### config.mk
export PLATFORM = asap7
export DESIGN_NAME = if_id_buffer
export DESIGN_NICKNAME = d
export VERILOG_FILES = /design/src/rtl/if_id_buffer.sv
export SDC_FILE = /design/constraint.sdc
export NUM_CORES = 1
export LEC_CHECK = 0
export ABC_AREA = 1
export BUFFER_PORTS_ARGS = -buffer_cell BUFx2_ASAP7_75t_R
export CELL_PAD_IN_SITES_DETAIL_PLACEMENT = 0
export CELL_PAD_IN_SITES_GLOBAL_PLACEMENT = 1
export CORE_UTILIZATION = 40
export CORNER = TC
export CTS_BUF_LIST = BUFx4_ASAP7_75t_R
export CTS_CLUSTER_SIZE = 24
export DETAILED_ROUTE_END_ITERATION = 16
export GPL_TIMING_DRIVEN = 1
export PLACE_DENSITY = 0.89
export SYNTH_ARGS = -nofsm -noshare
export SYNTH_HDL_FRONTEND = slang
export SYNTH_SLANG_ARGS = --single-unit
### constraint.sdc
# times in ps, capacitances in fF
create_clock -name clk -period 250 [get_ports clk]
set_input_delay 50 -clock clk [delete_from_list [all_inputs] [get_ports clk]]
set_output_delay 50 -clock clk [all_outputs]
set_load 3 [all_outputs]
### src/rtl/if_id_buffer.sv
// if_id_buffer: fetch-to-decode circular instruction FIFO with NOP fill.
// Define IF_ID_BYPASS_EN to forward fetch straight to decode when empty.
module if_id_buffer #(
   parameter int unsigned DEPTH     = 2,
   parameter logic [15:0] NOP_INSTR = 16'h0800
) (
   input  logic        clk,
   input  logic        rst,
   input  logic        fetch_valid_in,
   input  logic [15:0] fetch_instr_in,
   input  logic [15:0] fetch_pc_next_in,
   output logic        fetch_ready_out,
   input  logic        decode_stall_in,
   input  logic        flush_in,
   output logic        valid_out,
   output logic [15:0] instr_out,
   output logic [15:0] pc_next_out,
   output logic [2:0]  count_out
);

   localparam int unsigned PW = (DEPTH > 2) ? 2 : 1;

   typedef struct packed {
      logic [15:0] pc_next;
      logic [15:0] instr;
   } entry_t;

   entry_t        mem [DEPTH];
   logic [PW-1:0] wr_ptr;
   logic [PW-1:0] rd_ptr;
   logic [2:0]    count;

   logic empty;
   logic full;
   logic bypass;
   logic push;
   logic pop;
   logic wr_en;
   logic rd_en;

   assign empty           = (count == 3'd0);
   assign full            = (count >= 3'(DEPTH));
   assign fetch_ready_out = ~full;
   assign count_out       = count;

`ifdef IF_ID_BYPASS_EN
   // Forwarding is gated by reset so decode sees NOP while held in reset.
   assign bypass = rst & empty & fetch_valid_in;
`else
   assign bypass = 1'b0;
`endif

   assign push  = fetch_valid_in & ~full & ~flush_in;
   assign pop   = valid_out & ~decode_stall_in & ~flush_in;
   assign wr_en = push & ~(bypass & pop);
   assign rd_en = pop & ~bypass;

   always_comb begin
      valid_out   = 1'b0;
      instr_out   = NOP_INSTR;
      pc_next_out = 16'h0000;
      if (!empty) begin
         valid_out   = 1'b1;
         instr_out   = mem[rd_ptr].instr;
         pc_next_out = mem[rd_ptr].pc_next;
      end else if (bypass) begin
         valid_out   = 1'b1;
         instr_out   = fetch_instr_in;
         pc_next_out = fetch_pc_next_in;
      end
   end

   // Storage is never cleared; count alone decides what is live.
   always_ff @(posedge clk) begin
      if (wr_en) begin
         mem[wr_ptr] <= '{pc_next: fetch_pc_next_in,
                          instr:   fetch_instr_in};
      end
   end

   always_ff @(posedge clk or negedge rst) begin
      if (!rst) begin
         wr_ptr <= '0;
         rd_ptr <= '0;
         count  <= 3'd0;
      end else if (flush_in) begin
         wr_ptr <= '0;
         rd_ptr <= '0;
         count  <= 3'd0;
      end else begin
         if (wr_en) wr_ptr <= wr_ptr + PW'(1);
         if (rd_en) rd_ptr <= rd_ptr + PW'(1);
         unique case ({wr_en, rd_en})
            2'b10:   count <= count + 3'd1;
            2'b01:   count <= count - 3'd1;
            default: count <= count;
         endcase
      end
   end

endmodule

Word level (Yosys, flattened, before mapping)
Memory sizes are Yosys's and may differ from the RTL's.
Cells that the tools add are included.
{ "classes": {"n_addsub": 4, "n_eq_ne": 2, "reduce_logical": 4, "n_lt_le_gt_ge": 1, "muxes": 11, "bitwise_logic": 7} }
{ "op_table": {"columns": ["op", "count"], "rows": [
  ["16-bit two-way mux", 2],
  ["1-bit two-way mux", 7],
  ["3-bit case mux with 2 select lines", 1],
  ["1-bit bitwise AND", 4],
  ["2-bit nonzero test", 2],
  ["3-bit by 1-bit adder with 3-bit output (second input constant)", 1],
  ["3-bit by 2-bit greater-or-equal comparator with 1-bit output (second input constant)", 1],
  ["3-bit zero test", 1],
  ["3-bit two-way mux", 1],
  ["1-bit NOT", 3],
  ["3-bit nonzero test", 1],
  ["3-bit by 1-bit subtractor with 3-bit output (second input constant)", 1],
  ["1-bit adder (second input constant)", 2],
  ["2-bit by 1-bit == test with 1-bit output (second input constant)", 1],
  ["2-bit == test (second input constant)", 1]
]} }
{ "word_totals": {"word_cells": 33, "n_memories": 1, "in_bits": 37, "register_bits": 5, "ram_bits": 64} }
{ "mem_list": {"columns": ["name", "depth", "word_bits", "rd", "rd_ports_with_merged_regs", "write_ports", "line_no", "text"], "rows": [
  ["mem", 2, 32, 1, 0, 1, "28", "entry_t mem [DEPTH];"]
]} }

Logic depth before layout (Yosys ltp)
Gate-level depths: netlist of the first run.
{ "logic_depth": {"depth_word": 7, "ltp_mapped": 8, "depth_no_buf": 7} }

Worst setup path before layout of the first run
No wires, ideal clock.
{ "synth_path": {"path_type": "reg2out", "start": "register count[2] (netlist: count_out[2])", "end": "output port instr_out[0]", "arrival_ps": 216.3, "slack_ps": -16.3, "path_stages_with_launch": 6, "path_buffers": 1, "path_cell_list": "DFFASRHQNx1 > NAND2x1 > NOR2x1 > INVx1 > BUFx2 > OA21x2"} }
{ "synth_via": {"elab_chain_cells": 2} }
{ "synth_rtl": {"columns": ["element", "line_no", "text"], "rows": [
  ["start, declared", "31", "logic [2:0] count;"],
  ["start signal, assigned", "94", "2'b10: count <= count + 3'd1;"],
  ["start signal, assigned", "95", "2'b01: count <= count - 3'd1;"],
  ["start signal, assigned", "96", "default: count <= count;"],
  ["3-bit zero test", "41", "assign empty = (count == 3'd0);"],
  ["16-bit two-way mux", "62", "if (!empty) begin"],
  ["end, declared", "16", "output logic [15:0] instr_out,"]
]} }
No other way between the ends.

Final worst setup path of the first run
{ "layout_path": {"start": "register count[2] (netlist: count_out[2])", "end": "output port pc_next_out[10]"} }
{ "layout_via": {"elab_chain_cells": 2} }
{ "layout_rtl": {"columns": ["element", "line_no", "text"], "rows": [
  ["3-bit zero test", "41", null],
  ["16-bit two-way mux", "62", null],
  ["end, declared", "17", "output logic [15:0] pc_next_out,"]
]} }
No other way between the ends.

==> reports/metrics.cfg, run 1 <==
[status]
status=finished with violations
violations=negative setup slack

[timing]
finalWorstSetupSlack_ps=-69.7
rsz0062_at_grt=yes
tightest_slew_ps=82.2
period_share=1.28
skew_ps=4.08
timing.final.crit_period_ps=320
relSlewSlack=0.743
max_freq_mhz=3130
setup_violations=87
hold_violations=0
drv_slew=0

[route]
first_iter_violations=84
vias_per_cell=6.11
via_count=3408
wl_m4_um=119
firstDrtPassIters=3
drc_errors=0
wl_m3_um=477
totalWireLength_um=1040
wl_m2_um=410
wire_per_inst_um=1.87
ant_nets=0

[min_path]
hold_path_class=primary input to register
hold_start=fetch_instr_in[8]

[floorplan]
ios=74
die_h_um=12.9
dieArea_um2=165
fp.coreArea_um2=114
start_util=0.415
die_x_um=12.9
std_cell_rows=39

[layout]
antenna-diode-count=0
multiInputGateArea_um2=25.1
design_area_um2=64.9
fill_cells=574
nets=512
final_cell_mix=107 x NOR2x1, 68 x AO21x1, 64 x DFFHQNx1, 45 x BUFx2, 45 x BUFx6f
seq_area_um2=20.6
final_common_cell=NOR2x1
drive_above_1_share=0.440
area_delta_synth_final_pct=37.6

[clocking]
clk_pin_slew_ps=25
cts.path.max_buffers=2
clockRootBuffer=BUFx4
cts.sinks=69
cts_tree=done
h-tree-depth=3
numCtsBuffers=9
worstSkewPairLatency_ps=63

[critical_path]
required_ps=200
critical_path_class=register to output port
r2r-start=count_out[2]
worstPathArrival_ps=270
crit_path_start=count_out[2]
crit_fanout=14
critPathLaunchType=register
endpoint_kind=output port

[logic_synthesis]
ys_types=24
synth_area_um2=47.2
postSynthAreaPerCell_um2=0.131
synth_warnings=1
syn_inst=360
synth-seq-cells=69
yosysSeqAreaShare=0.436

[pwr]
leakage_nw=64.1
p_per_area_nw_per_um2=34800
irDropWorstVdd_mv=14.9

[global_routing]
grt_use_total=0.0682
grt_remaining_overflow=0
grt_max_degree=39
grt_pass1_wl_um=1450
grt_pass1_vias=3167

[place]
placed_area_um2=54.6
dp_slack_ps=-3.37
gp_congestion=0.517
portBuffers=73
dp_hpwl_um=631

[flow_run]
cap_violations=0

==> kinds of logic (layout without fill, tap and decap cells) <==
logic type,count (synthesis),after routing,share of synthesized area
and+or+nand+nor,146,146,0.278
AOI/OAI and AO/OA,107,107,0.213
DFF,69,69,0.436
buffers and inverters,35,151,0.0655
xor gates and xnor gates,2,2,0.00680
other,1,5,0.000927
==> repair_timing <==
item,CTS,global route
setup endpoints to repair,48,96
cloned,1,10
hold endpoints to repair,5,0
setup buffers,4,18
resized for setup,55,72
pin swaps,0,7
hold buffers,2,0
==> metal layers <==
layer | share of wire | global-route usage | up-vias
M3 | 0.46 | 0.124 | 190
M5 | 0.035 | 0.0312 | 0
M1 | - | - | 1383
M4 | 0.11 | 0.0324 | 42
M6 | 0 | 0 | 0
M2 | 0.39 | 0.150 | 1793
M7 | 0 | 0 | -
==> per-stage QoR <==
stage / utilization / setup TNS, ps / power (mW) / hold WS [ps] / cells
global placement: 0.480 / -0.0341 / 1.76 / 47.1 / 509
CTS: 0.514 / -2148 / 2.10 / 5.57 / 531
finish: 0.571 / -2494 / 2.26 / 6.48 / 558
global route: 0.571 / -3162 / 2.34 / 2.39 / 558
detailed placement: 0.480 / -12.6 / 1.78 / 46.7 / 509
floorplan: - / -1.66 / 1.56 / 28.8 / 364
==> sequential cells by signal, summed over array words and instances, names as in the netlist <==
| name | cells |
|---|---|
| mem | 64 |
| count_out | 3 |
| rd_ptr | 1 |
| wr_ptr | 1 |
==> synthesized netlist by cell type <==
master	n	area (um^2)
AO21x1	68	5.95
BUFx2	13	0.948
DFFASRHQNx1	5	1.90
AND3x1	1	0.0875
BUFx6f	5	0.729
BUFx3	4	0.350
OR3x1	1	0.0875
INVx1	8	0.350
NOR3x1	1	0.160
NAND2x2	1	0.146
NAND2x1	6	0.525
AOI21x1	2	0.233
NOR2x2	2	0.292
OAI21x1	6	0.700
BUFx12f	2	0.525
AND3x4	1	0.204
OA21x2	31	3.16
DFFHQNx1	64	18.7
INVx2	2	0.117
INVx3	1	0.0729
XOR2x2	2	0.321
NOR2x1	132	11.5
TIEHIx1	1	0.0437
AND2x2	1	0.0875
==> layout make-up <==
type,count,share of cell area
tap,78,0.0350
clock buffer,9,0.0141
multi-input combinational,255,0.386
timing repair buffer,124,0.227
clock inverter,7,0.00786
inverter,11,0.00966
sequential,69,0.317
tie,5,0.00337
==> report_power, final <==
| part | switching [mW] | leakage (nW) | internal [mW] |
|---|---|---|---|
| combinational | 0.558 | 47.0 | 0.718 |
| sequential | 0.161 | 15.5 | 0.622 |
| clock | 0.123 | 1.61 | 0.0749 |
==> final timing paths <==
check,endpoint,slack (ps),cells past startpoint
worst max-delay path,pc_next_out[10],-70,6
min in group asynchronous,count_out[2],8,3
max in group asynchronous,rd_ptr,226,3
worst min-delay path,mem[1][8],6,2
worst min register to register,mem[1][3],72,2
worst max register to register,mem[1][6],-10,8
==> worst max-delay path, stage by stage, from the launching register on <==
cell and delay (ps):
DFFASRHQNx1 68, NAND2x1 22, NOR2x1 23, INVx2 19, BUFx6f 26, OA21x2 26, BUFx6f 17
Power figures use the tool's default switching activity.
==> inputs of run 2 (changes only) <==
--- a/config.mk
+++ b/config.mk
@@ -19,3 +19,4 @@
 export SYNTH_ARGS = -nofsm -noshare
 export SYNTH_HDL_FRONTEND = slang
 export SYNTH_SLANG_ARGS = --single-unit
+export TNS_END_PERCENT = 5
==> run 2 against run 1 <==
Wire length shrank 15%. Fmax is 0.59% higher. Critical path type unchanged. Register-to-register slack lost 23 ps. Design area shrank 9.0%. Worst hold slack gained 0.98 ps. The flow still finishes with violations (negative setup slack). Sequential share of layout area increased by 3.1 points. Largest power group unchanged. First-iteration DRC count decreased by 12%. Via count is 7.1% lower. Highest routed layer unchanged. Critical path depth is the same.
==> reports/metrics.cfg, run 2 (same netlist as run 1, synthesis figures left out) <==
[status]
status=finished with violations
violations=negative setup slack

[clocking]
clk_pin_slew_ps=24  ; about the same
clockRootBuffer=BUFx4
worstSkewPairLatency_ps=62  ; about the same
cts.sinks=69  ; unchanged
h-tree-depth=3  ; unchanged
cts.path.max_buffers=2  ; unchanged
cts_tree=done
numCtsBuffers=9  ; unchanged

[layout]
drive_above_1_share=0.347  ; -0.0922
antenna-diode-count=0  ; unchanged
multiInputGateArea_um2=23.6  ; -6.0%
final_common_cell=NOR2x1
instances_no_fill=530  ; -5.0%
top_register=mem
nets=484  ; -5.5%
area_delta_synth_final_pct=25.1
largest_reg_flops=64  ; unchanged
seq_area_um2=20.6  ; unchanged
final_cell_mix=131 x NOR2x1, 68 x AO21x1, 64 x DFFHQNx1, 45 x BUFx2, 34 x BUFx6f
fill_cells=592  ; +3.1%
design_area_um2=59.1  ; -9.0%

[timing]
tns_ps=-2771  ; -277 ps
finalWorstSetupSlack_ps=-67.8  ; +1.89 ps
relSlewSlack=0.752  ; +0.00848
skew_ps=3.69  ; -0.393 ps
whs_ps=7.45  ; +0.978 ps
timing.final.crit_period_ps=318  ; -1.89 ps
period_share=1.27  ; -0.00756
drv_slew=0  ; unchanged
hold_violations=0  ; unchanged
max_freq_mhz=3150  ; +0.59%
tightest_slew_ps=79.4  ; -2.71 ps
setup_violations=98  ; +13%
rsz0062_at_grt=yes

[critical_path]
worstPathArrival_ps=268  ; -2 ps
regToRegSetupSlack_ps=-34  ; -23 ps
required_ps=200  ; about the same
reg2reg_to=count_out[2]
r2r_cells=10  ; +2
crit_fanout=14  ; unchanged
critical_path_class=register to output port
r2r-start=count_out[2]
endpoint_kind=output port
critPathLaunchType=register

[global_routing]
grt_remaining_overflow=0  ; unchanged
grt_max_degree=39  ; unchanged
grt_use_total=0.0680  ; -0.000170
grt_pass1_wl_um=1440  ; -0.48%
grt_pass1_vias=3141  ; -0.82%

[route]
first_iter_violations=74  ; -12%
wire_per_inst_um=1.68  ; -10%
totalWireLength_um=890  ; -15%
via_count=3167  ; -7.1%
ant_nets=0  ; unchanged
firstDrtPassIters=2  ; -1
drc_errors=0  ; unchanged
vias_per_cell=5.98  ; -2.2%

[place]
portBuffers=73  ; unchanged
dp_hpwl_um=631  ; unchanged
dp_cells=509  ; unchanged
gp_congestion=0.517  ; unchanged
placed_area_um2=54.6  ; unchanged

[pwr]
p_per_area_nw_per_um2=35700  ; +2.7%
irDropWorstVdd_mv=13.3  ; -10%
power_mw=2.11  ; -6.6%
leakage_nw=52.8  ; -18%

[min_path]
whs_endpoint=mem[1][18]
hold_path_class=primary input to register
hold_depth=2  ; unchanged
hold_start=fetch_pc_next_in[2]

[flow_run]
cap_violations=0  ; unchanged

[floorplan]
die_h_um=12.9  ; unchanged
die_x_um=12.9  ; unchanged
dieArea_um2=165  ; unchanged
fp.coreArea_um2=114  ; unchanged
ios=74  ; unchanged
std_cell_rows=39  ; unchanged
start_util=0.415  ; unchanged

==> run 2: cell count changes in the layout (fill, tap and decap cells not counted), moves of 5 or more <==
cell | previous run | this run
BUFx6f | 45 | 34
NOR2x2 | 27 | 3
BUFx12f | 9 | 4
NOR2x1 | 107 | 131
BUFx3 | 22 | 13
==> run 2: worst max path at each step <==
stage / start / cells past startpoint / end / slack [ps]
2_1_floorplan: count_out[2] / 7 / count_out[0] / -2
3_3_place_gp: count_out[2] / 8 / count_out[2] / -0.03
3_5_place_dp: count_out[2] / 8 / count_out[2] / -3
4_1_cts: count_out[2] / 6 / pc_next_out[14] / -70
5_1_grt: count_out[1] / 6 / pc_next_out[14] / -79
6_report: count_out[1] / 6 / pc_next_out[11] / -68
==> run 2: critical path: stages, from the launching register on <==
cell and delay (ps):
DFFASRHQNx1 66, NAND2x1 24, NOR2x1 23, INVx2 18, BUFx6f 26, OA21x2 26
BUFx6f 17
==> run 2: final cells by class <==
type                            instances  share of cell area
Multi-Input combinational cell        255               0.399
Sequential cell                        69               0.348
Timing Repair Buffer                   96               0.176
Tap cell                               78              0.0385
Clock buffer                            9              0.0156
Inverter                               11              0.0101
Clock inverter                          7             0.00864
Tie cell                                5             0.00370
==> run 2: routing by layer <==
layer,vias to the layer above,GRT usage,routed length (um)
M2,1645,0.150,365
M6,0,0,0
M7,-,0,0
M1,1327,-,-
M4,40,0.0324,97
M3,155,0.123,388
M5,0,0.0312,39
==> run 2: per-stage QoR <==
stage,worst slack (ps),utilization
6_report,-67.8,0.519
5_1_grt,-79.2,0.519
4_1_cts,-69.8,0.512
3_5_place_dp,-3.37,0.480
3_3_place_gp,-0.0341,0.480
2_1_floorplan,-1.66,-
==> run 2: what timing repair did <==
action / CTS / global route
setup buffers: 1 / 2
resized for setup: 57 / 13
endpoints found under the hold margin: 5 / 0
pin swaps: 0 / 1
hold buffers: 2 / 0
endpoints found under the setup margin: 48 / 102
==> run 2: where the power goes <==
group	switching (mW)	internal [mW]
combinational	0.524	0.628
sequential	0.139	0.622
clock	0.121	0.0749
==> inputs of run 3 (changes only) <==
--- a/config.mk
+++ b/config.mk
@@ -9,13 +9,13 @@
 export BUFFER_PORTS_ARGS = -buffer_cell BUFx2_ASAP7_75t_R
 export CELL_PAD_IN_SITES_DETAIL_PLACEMENT = 0
 export CELL_PAD_IN_SITES_GLOBAL_PLACEMENT = 1
-export CORE_UTILIZATION = 40
+export CORE_UTILIZATION = 45
 export CORNER = TC
 export CTS_BUF_LIST = BUFx4_ASAP7_75t_R
 export CTS_CLUSTER_SIZE = 24
 export DETAILED_ROUTE_END_ITERATION = 16
 export GPL_TIMING_DRIVEN = 1
-export PLACE_DENSITY = 0.89
+export PLACE_DENSITY = 0.94
 export SYNTH_ARGS = -nofsm -noshare
 export SYNTH_HDL_FRONTEND = slang
 export SYNTH_SLANG_ARGS = --single-unit
==> constraint.sdc (replaced) <==
# times in ps, capacitances in fF
create_clock -name clk -period 305 [get_ports clk]
set_input_delay 61 -clock clk [delete_from_list [all_inputs] [get_ports clk]]
set_output_delay 61 -clock clk [all_outputs]
set_load 3 [all_outputs]
==> run 3 against run 2 <==
The flow still finishes with violations (negative setup slack). Worst setup slack better by 51 ps. Via count shrank 2.7%. Clock skew down 0.065 ps. Combinational power down 16%. Global-route usage up 0.52 points. Critical path depth unchanged. Critical path type unchanged. Critical endpoint is now instr_out[15]. Largest cell class unchanged.
==> reports/metrics.cfg, run 3 (same netlist as run 1, synthesis figures left out) <==
[clocking]
clk_pin_slew_ps=23  ; about the same
numCtsBuffers=9  ; unchanged
h-tree-depth=3  ; unchanged
worstSkewPairLatency_ps=62  ; about the same
clockRootBuffer=BUFx4
cts.path.max_buffers=2  ; unchanged
cts_tree=done
cts.sinks=69  ; unchanged

[timing]
tns_ps=-458  ; +2313 ps
setup_violations=32  ; -67%
max_freq_mhz=3100
timing.final.crit_period_ps=322
period_share=1.06
relSlewSlack=0.749  ; -0.00318
tightest_slew_ps=80.5  ; +1.02 ps
hold_violations=0  ; unchanged
skew_ps=3.62  ; -0.0653 ps
drv_slew=0  ; unchanged
rsz0062_at_grt=yes
finalWorstSetupSlack_ps=-17.2  ; +50.6 ps

[global_routing]
grt_remaining_overflow=0  ; unchanged
grt_pass1_vias=3142  ; +0.032%
grt_pass1_wl_um=1410  ; -2.0%
grt_max_degree=43  ; +10%
grt_use_total=0.0732  ; +0.00518

[floorplan]
fp.coreArea_um2=102  ; -10%
start_util=0.463  ; +0.0479
die_h_um=12.2  ; -4.8%
dieArea_um2=150  ; -9.4%
die_x_um=12.2  ; -4.8%
std_cell_rows=37  ; -5.1%
ios=74  ; unchanged

[layout]
final_common_cell=NOR2x1
area_delta_synth_final_pct=24.4
nets=481  ; -0.62%
fill_cells=544  ; -8.1%
largest_reg_flops=64  ; unchanged
finish.utilization=0.576  ; +0.0566
final_cell_mix=130 x NOR2x1, 68 x AO21x1, 64 x DFFHQNx1, 41 x BUFx2, 40 x BUFx6f
antenna-diode-count=0  ; unchanged
drive_above_1_share=0.343  ; -0.00436
top_register=mem

[pwr]
p_per_area_nw_per_um2=29800  ; -16%
leakage_nw=52.0  ; -1.6%
power_mw=1.75  ; -17%
irDropWorstVdd_mv=9.70  ; -27%

[critical_path]
endpoint_kind=output port
crit_fanout=7  ; -7
worstPathArrival_ps=261  ; -7 ps
required_ps=244  ; +44 ps
critPathLaunchType=register
r2r_cells=7  ; -3
reg2reg_to=mem[1][25]
critical_path_class=register to output port
regToRegSetupSlack_ps=39  ; +73 ps
r2r-start=count_out[2]

[route]
wl_m4_um=87  ; -10%
vias_per_cell=5.89  ; -1.4%
wire_per_inst_um=1.63  ; -2.9%
first_iter_violations=57  ; -23%
wl_m2_um=341  ; -6.6%
via_count=3080  ; -2.7%
firstDrtPassIters=3  ; +1
totalWireLength_um=853  ; -4.2%
drc_errors=0  ; unchanged
ant_nets=0  ; unchanged
wl_m3_um=387  ; -0.26%

[status]
violations=negative setup slack
status=finished with violations

[place]
dp_slack_ps=25.4  ; +28.8 ps
portBuffers=73  ; unchanged
dp_hpwl_um=581  ; -7.8%
gp_congestion=0.503  ; -2.6%

[min_path]
hold_path_class=primary input to asynchronous set/reset pin

[flow_run]
cap_violations=0  ; unchanged

[run 3: cell types whose count changed in the layout (fill, tap and decap cells not counted), moves of 2 or more]
cell	delta
BUFx6f	+6
INVx2	-2
BUFx2	-4
INVx3	+2
BUFx12f	-3
BUFx3	-3
[run 3: worst max-delay path, stage by stage (launching register included)]
cell and delay (ps):
DFFASRHQNx1 67, NAND2x1 22, NOR2x1 21, INVx3 21, BUFx6f 24, OA21x2 24
BUFx6f 17
[run 3: cell type report]
cell class / instances / area [um^2] / share of cell area
tie: 5 / 0.219 / 0.00372
clock buffer: 9 / 0.919 / 0.0156
tap: 74 / 2.16 / 0.0367
inverter: 11 / 0.583 / 0.00993
sequential: 69 / 20.6 / 0.350
multi-input combinational: 255 / 23.6 / 0.402
clock inverter: 7 / 0.510 / 0.00869
timing repair buffer: 93 / 10.2 / 0.173
[run 3: how the worst max path moves through the flow]
| stage | from | to | slack [ps] | cells past startpoint |
|---|---|---|---|---|
| after CTS | count_out[1] | instr_out[15] | -24 | 6 |
| after global routing | count_out[1] | instr_out[15] | -32 | 6 |
| after global placement | count_out[1] | instr_out[15] | 32 | 6 |
| after floorplan | count_out[2] | instr_out[0] | 28 | 5 |
| after detailed placement | count_out[1] | instr_out[15] | 25 | 6 |
| final | count_out[1] | instr_out[15] | -17 | 6 |
[run 3: per-stage QoR]
stage	area (um^2)	hold WS [ps]	cells
6_report	58.7	4.08	523
5_1_grt	58.7	0.172	523
4_1_cts	58.5	3.25	523
3_5_place_dp	53.7	58.3	498
3_3_place_gp	53.7	58.0	498
2_1_floorplan	47.4	39.8	364
[run 3: power breakdown]
part | switching (mW) | internal, mW | leakage, nW | total, mW
logic | 0.433 | 0.534 | 34.9 | 0.967
registers | 0.114 | 0.510 | 15.5 | 0.624
clock network | 0.0998 | 0.0617 | 1.61 | 0.161
total | 0.647 | 1.11 | 52.0 | 1.75
[run 3: per-layer routing]
metal | global-route usage | up-vias | share of wire
M7 | 0 | - | 0
M6 | 0 | 0 | 0
M5 | 0.0301 | 0 | 0.043
M4 | 0.0348 | 38 | 0.10
M3 | 0.139 | 141 | 0.45
M2 | 0.156 | 1580 | 0.40
M1 | - | 1321 | -
[run 3: repair_timing]
action,in CTS,in global routing
gates resized for setup,77,6
setup buffers,5,0
pin swaps,2,2
hold buffers,1,0
endpoints found under the setup margin,33,33
endpoints found under the hold margin,5,0
gates cloned,3,0
